==> src/rtl/adc_sample_buffer_if.sv <==
// Bus bundle between the off-chip reader side and adc_sample_buffer.
//   data_in/new_data     : filter sample and valid level (clk domain)
//   sclk/cs_n            : asynchronous serial clock and frame select
//   serial_data_out      : frame bit, MSB first
//   data_ready/overflow  : FIFO non-empty, sticky drop flag
//   level                : FIFO occupancy 0..DEPTH
interface adc_sample_buffer_if #(
  parameter int DATA_W = 12,
  parameter int DEPTH  = 8
);
  logic [DATA_W-1:0]        data_in;
  logic                     new_data;
  logic                     sclk;
  logic                     cs_n;
  logic                     serial_data_out;
  logic                     data_ready;
  logic                     overflow;
  logic [$clog2(DEPTH):0]   level;

  modport master (output data_in, new_data, sclk, cs_n,
                  input  serial_data_out, data_ready, overflow, level);
  modport slave  (input  data_in, new_data, sclk, cs_n,
                  output serial_data_out, data_ready, overflow, level);
endinterface

==> src/rtl/adc_sample_buffer.sv <==
// Sample FIFO behind digital_filter, drained by an external SPI-style master.
// Each new_data rising edge pushes data_in; each cs_n frame pops at most one
// sample and shifts out {valid, overflow, 2'b00, sample} MSB first on sclk
// falling edges.
//   clk, rst_n : system clock, synchronous active-low reset
//   bus        : adc_sample_buffer_if.slave (see interface header)
module adc_sample_buffer #(
  parameter int DATA_W      = 12,
  parameter int DEPTH       = 8,
  parameter int SYNC_STAGES = 2
) (
  input  logic                 clk,
  input  logic                 rst_n,
  adc_sample_buffer_if.slave   bus
);
  localparam int AW = $clog2(DEPTH);
  localparam int LW = AW + 1;
  localparam logic [LW-1:0] FULL = LW'(DEPTH);

  typedef enum logic [1:0] {IDLE, LOAD, SHIFT} state_t;

  state_t                 state, state_n;
  logic                   nd_q, push_r;
  logic [SYNC_STAGES-1:0] sclk_sync, cs_sync;
  logic                   sclk_d, cs_d;
  logic [AW-1:0]          wr_ptr, rd_ptr;
  logic [LW-1:0]          level_q;
  logic                   ovf_q;
  logic [15:0]            sr;
  logic [DATA_W-1:0]      mem [DEPTH];

  logic sclk_s, cs_s, sclk_fall, cs_fall, cs_rise;
  logic pop, accept, drop;

  assign sclk_s    = sclk_sync[SYNC_STAGES-1];
  assign cs_s      = cs_sync[SYNC_STAGES-1];
  assign sclk_fall = sclk_d & ~sclk_s;
  assign cs_fall   = cs_d & ~cs_s;
  assign cs_rise   = ~cs_d & cs_s;

  // Pop only in LOAD with data queued; a push into a full FIFO still fits
  // when the head leaves on the same cycle.
  assign pop    = (state == LOAD) && (level_q != '0);
  assign accept = push_r && ((level_q != FULL) || pop);
  assign drop   = push_r && !accept;

  always_comb begin
    state_n = state;
    case (state)
      IDLE:    if (cs_fall) state_n = LOAD;
      LOAD:    state_n = SHIFT;
      SHIFT:   state_n = SHIFT;
      default: state_n = IDLE;
    endcase
    if (cs_rise) state_n = IDLE;
  end

  always_ff @(posedge clk) begin
    if (!rst_n) begin
      state     <= IDLE;
      nd_q      <= 1'b0;
      push_r    <= 1'b0;
      sclk_sync <= '0;
      cs_sync   <= '1;     // idle-high so a low cs_n at release opens a frame
      sclk_d    <= 1'b0;
      cs_d      <= 1'b1;
      wr_ptr    <= '0;
      rd_ptr    <= '0;
      level_q   <= '0;
      ovf_q     <= 1'b0;
      sr        <= '0;
    end else begin
      state     <= state_n;
      nd_q      <= bus.new_data;
      push_r    <= bus.new_data & ~nd_q;
      sclk_sync <= {sclk_sync[SYNC_STAGES-2:0], bus.sclk};
      cs_sync   <= {cs_sync[SYNC_STAGES-2:0], bus.cs_n};
      sclk_d    <= sclk_s;
      cs_d      <= cs_s;
      if (accept) wr_ptr <= wr_ptr + 1'b1;
      if (pop)    rd_ptr <= rd_ptr + 1'b1;
      level_q <= level_q + {{(LW-1){1'b0}}, accept} - {{(LW-1){1'b0}}, pop};
      // A drop in the LOAD cycle wins over the clear.
      if (drop)               ovf_q <= 1'b1;
      else if (state == LOAD) ovf_q <= 1'b0;
      if (state == LOAD)
        sr <= pop ? {1'b1, ovf_q, 14'(mem[rd_ptr])} : {1'b0, ovf_q, 14'b0};
      else if (state == SHIFT && sclk_fall && !cs_rise)
        sr <= {sr[14:0], 1'b0};
    end
  end

  always_ff @(posedge clk) begin
    if (accept) mem[wr_ptr] <= bus.data_in;
  end

  assign bus.serial_data_out = (state == SHIFT) & sr[15];
  assign bus.data_ready      = (level_q != '0);
  assign bus.overflow        = ovf_q;
  assign bus.level           = level_q;
endmodule

==> src/flat_wrapper.sv <==
// flat-port wrapper written by rule: the top's interface ports become plain ports
module adc_sample_buffer_flat 
#(
  parameter int DATA_W      = 12,
  parameter int DEPTH       = 8,
  parameter int SYNC_STAGES = 2
)
  (clk, rst_n, bus_data_in, bus_new_data, bus_sclk, bus_cs_n, bus_serial_data_out, bus_data_ready, bus_overflow, bus_level);
  adc_sample_buffer_if #(.DATA_W(DATA_W), .DEPTH(DEPTH)) bus_i ();
  input  logic clk;
  input  logic rst_n;
  input wire logic [$bits(bus_i.data_in)-1:0] bus_data_in;
  input wire logic [$bits(bus_i.new_data)-1:0] bus_new_data;
  input wire logic [$bits(bus_i.sclk)-1:0] bus_sclk;
  input wire logic [$bits(bus_i.cs_n)-1:0] bus_cs_n;
  output wire logic [$bits(bus_i.serial_data_out)-1:0] bus_serial_data_out;
  output wire logic [$bits(bus_i.data_ready)-1:0] bus_data_ready;
  output wire logic [$bits(bus_i.overflow)-1:0] bus_overflow;
  output wire logic [$bits(bus_i.level)-1:0] bus_level;
  assign bus_i.data_in = bus_data_in;
  assign bus_i.new_data = bus_new_data;
  assign bus_i.sclk = bus_sclk;
  assign bus_i.cs_n = bus_cs_n;
  assign bus_serial_data_out = bus_i.serial_data_out;
  assign bus_data_ready = bus_i.data_ready;
  assign bus_overflow = bus_i.overflow;
  assign bus_level = bus_i.level;
  adc_sample_buffer #(.DATA_W(DATA_W), .DEPTH(DEPTH), .SYNC_STAGES(SYNC_STAGES)) u_core (.clk(clk), .rst_n(rst_n), .bus(bus_i));
endmodule
==> config.mk <==
export PLATFORM = ihp-sg13g2
export DESIGN_NAME = adc_sample_buffer_flat
export DESIGN_NICKNAME = d
export VERILOG_FILES = /design/src/rtl/adc_sample_buffer_if.sv /design/src/rtl/adc_sample_buffer.sv /design/src/flat_wrapper.sv
export SDC_FILE = /design/constraint.sdc
export NUM_CORES = 1
export LEC_CHECK = 0
export BUFFER_PORTS_ARGS = -buffer_cell sg13g2_buf_2
export CORE_MARGIN = 20
export CORE_UTILIZATION = 60
export DETAILED_ROUTE_END_ITERATION = 10
export GPL_TIMING_DRIVEN = 1
export MAX_ROUTING_LAYER = Metal4
export PLACE_DENSITY = 0.84
export SYNTH_ARGS = -nofsm -noshare
export SYNTH_HDL_FRONTEND = slang
export SYNTH_SLANG_ARGS = --single-unit
==> constraint.sdc <==
create_clock -name clk -period 1.4 [get_ports clk]
set_clock_uncertainty 0.1 [all_clocks]
set_input_delay 0.14 -clock clk [delete_from_list [all_inputs] [get_ports clk]]
set_output_delay 0.14 -clock clk [all_outputs]
set_load 0.01 [all_outputs]
==> run metrics, run 1 <==
maximum level of the CTS H-tree=5; list of cells traversed by the critical path=nand2b_2 > and3_2 > nor4_2 > buf_4 > mux2_1; type of the worst setup path=flop to flop; Final setup viols=0; instance count of the mapped netlist=about 470; initial cell density of the core=roughly 63%; mean cell area of the mapped netlist=around 25 sq um; sequential fraction of the synthesis area=between 50% and 60%; Max-Slew Margin vs Limit=between 80% and 90%; total number of vias=4034; number of antenna violations at the first check in global routing=0; first drt pass iteration count=4; via density per instance=approximately 5.7; Metal2 usage in global routing=a little over a fifth; number of maximum-capacitance violations=0; leak pwr=around 380 nW; Total Die Area=~32000 sq um; failing checks=fanout limit; Critical Path End Type=flop; dpl cell area=around 13000 sq um; final cell area excluding filler cells=approximately 14000 sq um; unrepaired setup endpoints after global routing=no; unique cell type count in the Yosys netlist=31; DIE HEIGHT=roughly 180 microns; Global Route Metal3 Usage=about an eighth; area leader, netlist=sg13g2_dfrbpq_1; VDD IR max=between 0.01 and 0.015 V; Total GRT Usage=between 10% and 20%; critical path fanouts, max=7; warning count from the yosys run=1; capture instance of the worst register-to-register path=u_core.mem[2][4]; dpl hpwl=between 10000 and 15000 microns; Worst R2R Start=u_core.state[1]; master cell of the clock root buffer=sg13g2_buf_4; most frequent cells in the layout=136 x sg13g2_dfrbpq_1, 136 x sg13g2_tiehi, 112 x sg13g2_mux2_1, 40 x sg13g2_buf_4, 32 x sg13g2_buf_2; post-synth top area share=approximately 58%; total number of clock tree sinks=136; top-level I/O count=24; routability congestion estimate=roughly 0.57; Metal4 Use GR=0.114%; Worst setup SP type=flop; count of endpoints failing hold in the final timing report=0; final period utilization=between 90% and 100%; type of the tightest min-delay check=flop to flop; cts bufs inserted=49; Worst Hold Path EP=u_core.push_r; number of max-fanout violations in the final report=1; upper clock frequency limit=between 700 and 800 MHz; length in cells of the worst reg-to-reg path=5; cell type of the slowest stage on the worst timing path=sg13g2_dfrbpq_1; slack of the worst reg-to-reg path=0.06 ns; Die Width=179 microns; count of routing violations after the opening detailed-route iteration=205; global route hottest layer=Metal2; startpoint of the tightest hold check path=u_core.nd_q; fin crit period=roughly 1.3 ns; worst setup timing slack at the placement stage=-0.0214 ns; Clock transition at path regs=0.04 ns; Req. time, crit path=approximately 1.6 ns; largest net degree at the start of global routing=17; grt total ovfl=0; Least-Margin Pin Slew=just under 0.3 ns; core area=~18000 sq um; detailed-route wire length=roughly 18000 microns; largest cells by area after synthesis=sg13g2_dfrbpq_1 58%, sg13g2_mux2_1 18%, sg13g2_mux4_1 7.9%; total standard cell area after synthesis=between 10000 and 15000 sq um; post-synthesis sequential element count=around 140; total DRC errors in the routed layout=0; worst setup margin=approximately 0.06 ns; buffer levels on the longest clock path=3; Worst path max stage delay=0.20 ns; CP arrival=~1.5 ns; number of cells on the worst hold path=1; post-detailed-route wirelength per cell=about 26 microns; wire length of the first global-routing pass=approximately 30000 microns; status=finished with violations; Final Slew Violations=0; Tap Count=0; via count of the first global-routing pass=about 4400; Final ANT Viol Nets=0; count of fill cells added during filler insertion=between 600 and 700; Post-synth top flop=sg13g2_dfrbpq_1; area growth from synthesis to layout=20.5%; Worst Path Buf+Inv=1; # nets final=roughly 710; Total Power Consumption=~9.1 mW; count of input and output buffers=23; share of cells above drive strength 1=between 10 and 15%; count of inserted antenna diode cells=0; ratio of total power to cell area=roughly 660 nW/um^2; CTS tree=done; clock latency of the later-clocked register in the worst-skew pair=approximately 0.42 ns; cell type group with the largest total delay on the critical path=simple AND/OR/NAND/NOR gates; row count=35
## registers in the layout (all words and copies together), names as in the netlist, named ones only
register and count:
u_core.bus.overflow 1, u_core.sclk_d 1, u_core.state 2, u_core.cs_sync 2
u_core.sr 16, u_core.wr_ptr 3, u_core.sclk_sync 2, u_core.cs_d 1
u_core.rd_ptr 3, u_core.nd_q 1, u_core.mem 96, u_core.push_r 1
u_core.bus.level 4
## repair_timing
action	CTS	global route
setup buffers	0	1
hold buffers	18	0
endpoints found under the setup margin	13	33
pin swaps	0	1
gates resized for setup	4	7
endpoints found under the hold margin	111	0
## layout make-up
cell class / count / area, sq um / area share [%]
clock buffer: 49 / 856 / 6.16
inverter: 9 / 49.0 / 0.352
timing repair buffer: 90 / 1020 / 7.36
multi-input combinational: 274 / 4280 / 30.8
clock inverter: 8 / 43.5 / 0.313
tie: 136 / 987 / 7.10
sequential: 136 / 6660 / 47.9
## cell usage after synthesis (7+ instances only)
library cell	number
sg13g2_dfrbpq_1	136
sg13g2_mux2_1	112
sg13g2_buf_1	24
sg13g2_mux4_1	24
sg13g2_nand2_1	18
sg13g2_a21oi_1	17
sg13g2_o21ai_1	16
sg13g2_nor3_1	14
sg13g2_nor2_1	12
sg13g2_nand3_1	11
sg13g2_buf_2	10
sg13g2_buf_4	9
sg13g2_inv_1	9
sg13g2_nand2b_1	7
sg13g2_nor2b_1	7
## worst max-delay path by stage
stage / slack (ns) / start / cells after the start / endpoint
floorplan: 0.16 / u_core.bus.level[2] / 7 / u_core.mem[2][10]
global route: 0.007 / u_core.state[1] / 5 / u_core.mem[2][1]
CTS: 0.006 / u_core.state[1] / 5 / u_core.mem[6][4]
finish: 0.06 / u_core.state[1] / 5 / u_core.mem[2][4]
detailed placement: -0.02 / u_core.state[1] / 5 / u_core.mem[2][3]
global placement: 0.008 / u_core.state[1] / 5 / u_core.mem[2][3]
## power by group
group          total (mW)  switching [mW]  internal (mW)
combinational       0.548           0.218          0.330
sequential           5.76           0.129           5.64
clock                2.83            1.11           1.71
## logic make-up (layout without fill, tap and decap cells)
| group | count (synthesis) | after routing | share of synthesized area, % |
|---|---|---|---|
| buf+inv | 58 | 156 | 5.08 |
| mux | 136 | 136 | 25.5 |
| xor+xnor | 4 | 4 | 0.503 |
| simple gates | 96 | 96 | 7.88 |
| compound gates | 38 | 38 | 3.21 |
| flops | 136 | 136 | 57.7 |
| other cells | 1 | 136 | 0.0629 |
## per-layer routing
layer	wire, microns	share of wire [%]	vias up
Metal1	-	-	2132
Metal2	10500	57	1837
Metal3	7620	41	65
Metal4	386	2.1	0
Metal5	0	0	-
## stage by stage
stage | hold slack [ns] | instances | utilization, % | TNS (ns)
floorplan | 0.114 | 604 | - | 0
global placement | 0.122 | 627 | 69.3 | 0
detailed placement | 0.148 | 627 | 69.3 | -0.134
CTS | 0.156 | 701 | 75.9 | 0
global route | 0.167 | 702 | 76.0 | 0
finish | 0.161 | 702 | 76.0 | 0
Note: power is estimated with default switching activity, not from simulation.
==> run 2, diff against run 1 <==
==> constraint.sdc (replaced) <==
create_clock -name clk -period 1.32 [get_ports clk]
set_clock_uncertainty 0.1 [all_clocks]
set_input_delay 0.132 -clock clk [delete_from_list [all_inputs] [get_ports clk]]
set_output_delay 0.132 -clock clk [all_outputs]
set_load 0.01 [all_outputs]
==> run 2 against run 1 <==
Clock power up 6%. Critical path type unchanged. Worst setup slack got worse by 0.022 ns. Cell count is 0.85% higher. Global-route usage up 0.37 points. The flow still finishes with violations (fanout limit). Via count is 0.89% higher. Worst hold slack got worse by 0.026 ns. Largest cell class unchanged. Sequential power rose by 6.2%. Highest routed layer unchanged. First-iteration DRC count is 27% lower. Die area unchanged. Maximum frequency rose by 4.6%. Critical path depth is the same. Sequential share of layout area fell by 0.22 points.
==> run metrics, run 2 (synthesis gave the netlist of run 1 again) <==
share of power burned in the clock network=30.8% (was 30.9%); Post-Layout Cell Count=708 (was 702); top-level I/O count=24 (unchanged); wire length of the first global-routing pass=30200 microns (was 29500 microns); largest net degree at the start of global routing=17 (unchanged); worst setup margin=0.0384 ns (was 0.0600 ns); Critical Path End Type=flop (unchanged); grt total ovfl=0 (unchanged); routability congestion estimate=0.572 (was 0.570); instance count after placement with tap cells included=629 (was 627); count of routing violations after the opening detailed-route iteration=149 (was 205); slack of the worst reg-to-reg path=0.04 ns (was 0.06 ns); Least-Margin Pin Slew=0.264 ns (was 0.293 ns); count of endpoints failing hold in the final timing report=0 (unchanged); final cell area excluding filler cells=14000 sq um (was 13900 sq um); initial cell density of the core=63.1% (unchanged); dpl cell area=12700 sq um (about the same); Final ANT Viol Nets=0 (unchanged); share of cells above drive strength 1=15.8% (was 14.5%); worst setup timing slack at the placement stage=0.0416 ns (was -0.0214 ns); fraction of power consumed by combinational cells=6.2% (was 6.0%); DIE HEIGHT=179 microns (unchanged); accumulated negative setup slack=0 ns (unchanged); CTS tree=done (unchanged); number of max-fanout violations in the final report=1 (unchanged); most flop-heavy register=u_core.mem (unchanged); Final setup viols=0 (unchanged); list of cells traversed by the critical path=nor2b_1 > and3_2 > buf_2 > nand2_1 > a21oi_1 (was nand2b_2 > and3_2 > nor4_2 > buf_4 > mux2_1); cell type of the slowest stage on the worst timing path=sg13g2_and3_2 (was sg13g2_dfrbpq_1); via count of the first global-routing pass=4552 (was 4387); Total GRT Usage=11.6% (was 11.2%); Cell Int Power=8.15 mW (was 7.68 mW); max FFs per register=96 (unchanged); upper clock frequency limit=780 MHz (was 746 MHz); WHS=0.135 ns (was 0.161 ns); Max-Slew Margin vs Limit=89.5% (was 88.3%); dpl hpwl=13300 microns (was 13400 microns); fin crit period=1.28 ns (was 1.34 ns); Total Power Consumption=9.72 mW (was 9.14 mW); failing checks=fanout limit (unchanged); unrepaired setup endpoints after global routing=yes (was no); row count=35 (unchanged); area growth from synthesis to layout=21.1% (was 20.5%); cts bufs inserted=49 (unchanged); Tap Count=0 (unchanged); final core area utilization=76.4% (was 76.0%); count of inserted antenna diode cells=0 (unchanged); Worst setup SP type=flop (unchanged); master cell of the clock root buffer=sg13g2_buf_4 (unchanged); critical path fanouts, max=8 (was 7); count of input and output buffers=23 (unchanged); reported net switching power=1.57 mW (was 1.46 mW); detailed-route wire length=19100 microns (was 18500 microns); Worst path max stage delay=0.28 ns (was 0.20 ns); ratio of total power to cell area=695 nW/um^2 (was 657 nW/um^2); CP arrival=1.48 ns (was 1.54 ns); type of the worst setup path=flop to flop (unchanged); cell type group with the largest total delay on the critical path=simple AND/OR/NAND/NOR gates (unchanged); core area=18300 sq um (unchanged); Req. time, crit path=1.52 ns (was 1.60 ns); Die Width=179 microns (unchanged); clock latency of the later-clocked register in the worst-skew pair=0.43 ns (was 0.42 ns); count of fill cells added during filler insertion=662 (was 666); part of the power in registers=63.0% (was 63.1%); buffer levels on the longest clock path=3 (unchanged); most frequent cells in the layout=136 x sg13g2_tiehi, 133 x sg13g2_dfrbpq_1, 112 x sg13g2_mux2_1, 44 x sg13g2_buf_4, 35 x sg13g2_buf_2 (was 136 x sg13g2_dfrbpq_1, 136 x sg13g2_tiehi, 112 x sg13g2_mux2_1, 40 x sg13g2_buf_4, 32 x sg13g2_buf_2); total DRC errors in the routed layout=0 (unchanged); Final Slew Violations=0 (unchanged); final period utilization=97.1% (was 95.7%); maximum level of the CTS H-tree=5 (unchanged); status=finished with violations (unchanged); total number of clock tree sinks=136 (unchanged); total number of vias=4070 (was 4034); Clock transition at path regs=0.04 ns (about the same); number of maximum-capacitance violations=0 (unchanged); leak pwr=380 nW (was 381 nW); first drt pass iteration count=4 (unchanged); switch share=16.1% (was 16.0%); type of the tightest min-delay check=flop to flop (unchanged); # nets final=719 (was 713); most common library cell in the layout ignoring fill and taps=sg13g2_tiehi; via density per instance=5.75 (about the same); VDD IR max=0.00536 V (was 0.0121 V); number of antenna violations at the first check in global routing=0 (unchanged); Worst Path Buf+Inv=1 (unchanged); Total Die Area=31900 sq um (unchanged); post-detailed-route wirelength per cell=26.9 microns (was 26.4 microns)
run 2: layout make-up:
| type | count | area (sq um) | share of cell area, % |
|---|---|---|---|
| tie | 136 | 987 | 7.06 |
| inverter | 9 | 49.0 | 0.350 |
| multi-input combinational | 274 | 4300 | 30.7 |
| timing repair buffer | 96 | 1080 | 7.71 |
| clock inverter | 8 | 43.5 | 0.311 |
| clock buffer | 49 | 856 | 6.13 |
| sequential | 136 | 6670 | 47.7 |
run 2: power by group through the flow:
stage	Sequential [mW]	Combinational, mW	Clock [mW]
floorplan	6.11	0.446	0
global placement	6.16	0.521	0
detailed placement	6.18	0.542	0
CTS	6.12	0.581	3.02
global route	6.14	0.651	3.24
finish	6.12	0.599	3.00
run 2: repair_timing:
action / in CTS / in global routing
endpoints found under the hold margin: 108 / 0
hold buffers: 19 / 0
pin swaps: 0 / 4
setup endpoints to repair: 1 / 65
gates resized for setup: 1 / 13
setup buffers: 0 / 4
run 2: per-layer routing:
layer	global-route usage, %	vias to the layer above	routed length (microns)
Metal2	21.4	1869	10700
Metal1	-	2146	-
Metal3	12.8	55	7980
Metal5	-	-	0
Metal4	0.114	0	370
run 2: final timing paths:
check / start / endpoint / cells past startpoint
worst max register to register: u_core.state[0] / u_core.sr[6] / 5
worst min register to register: u_core.nd_q / u_core.push_r / 1
worst max-delay path: u_core.state[0] / u_core.sr[6] / 5
worst min-delay path: u_core.nd_q / u_core.push_r / 1
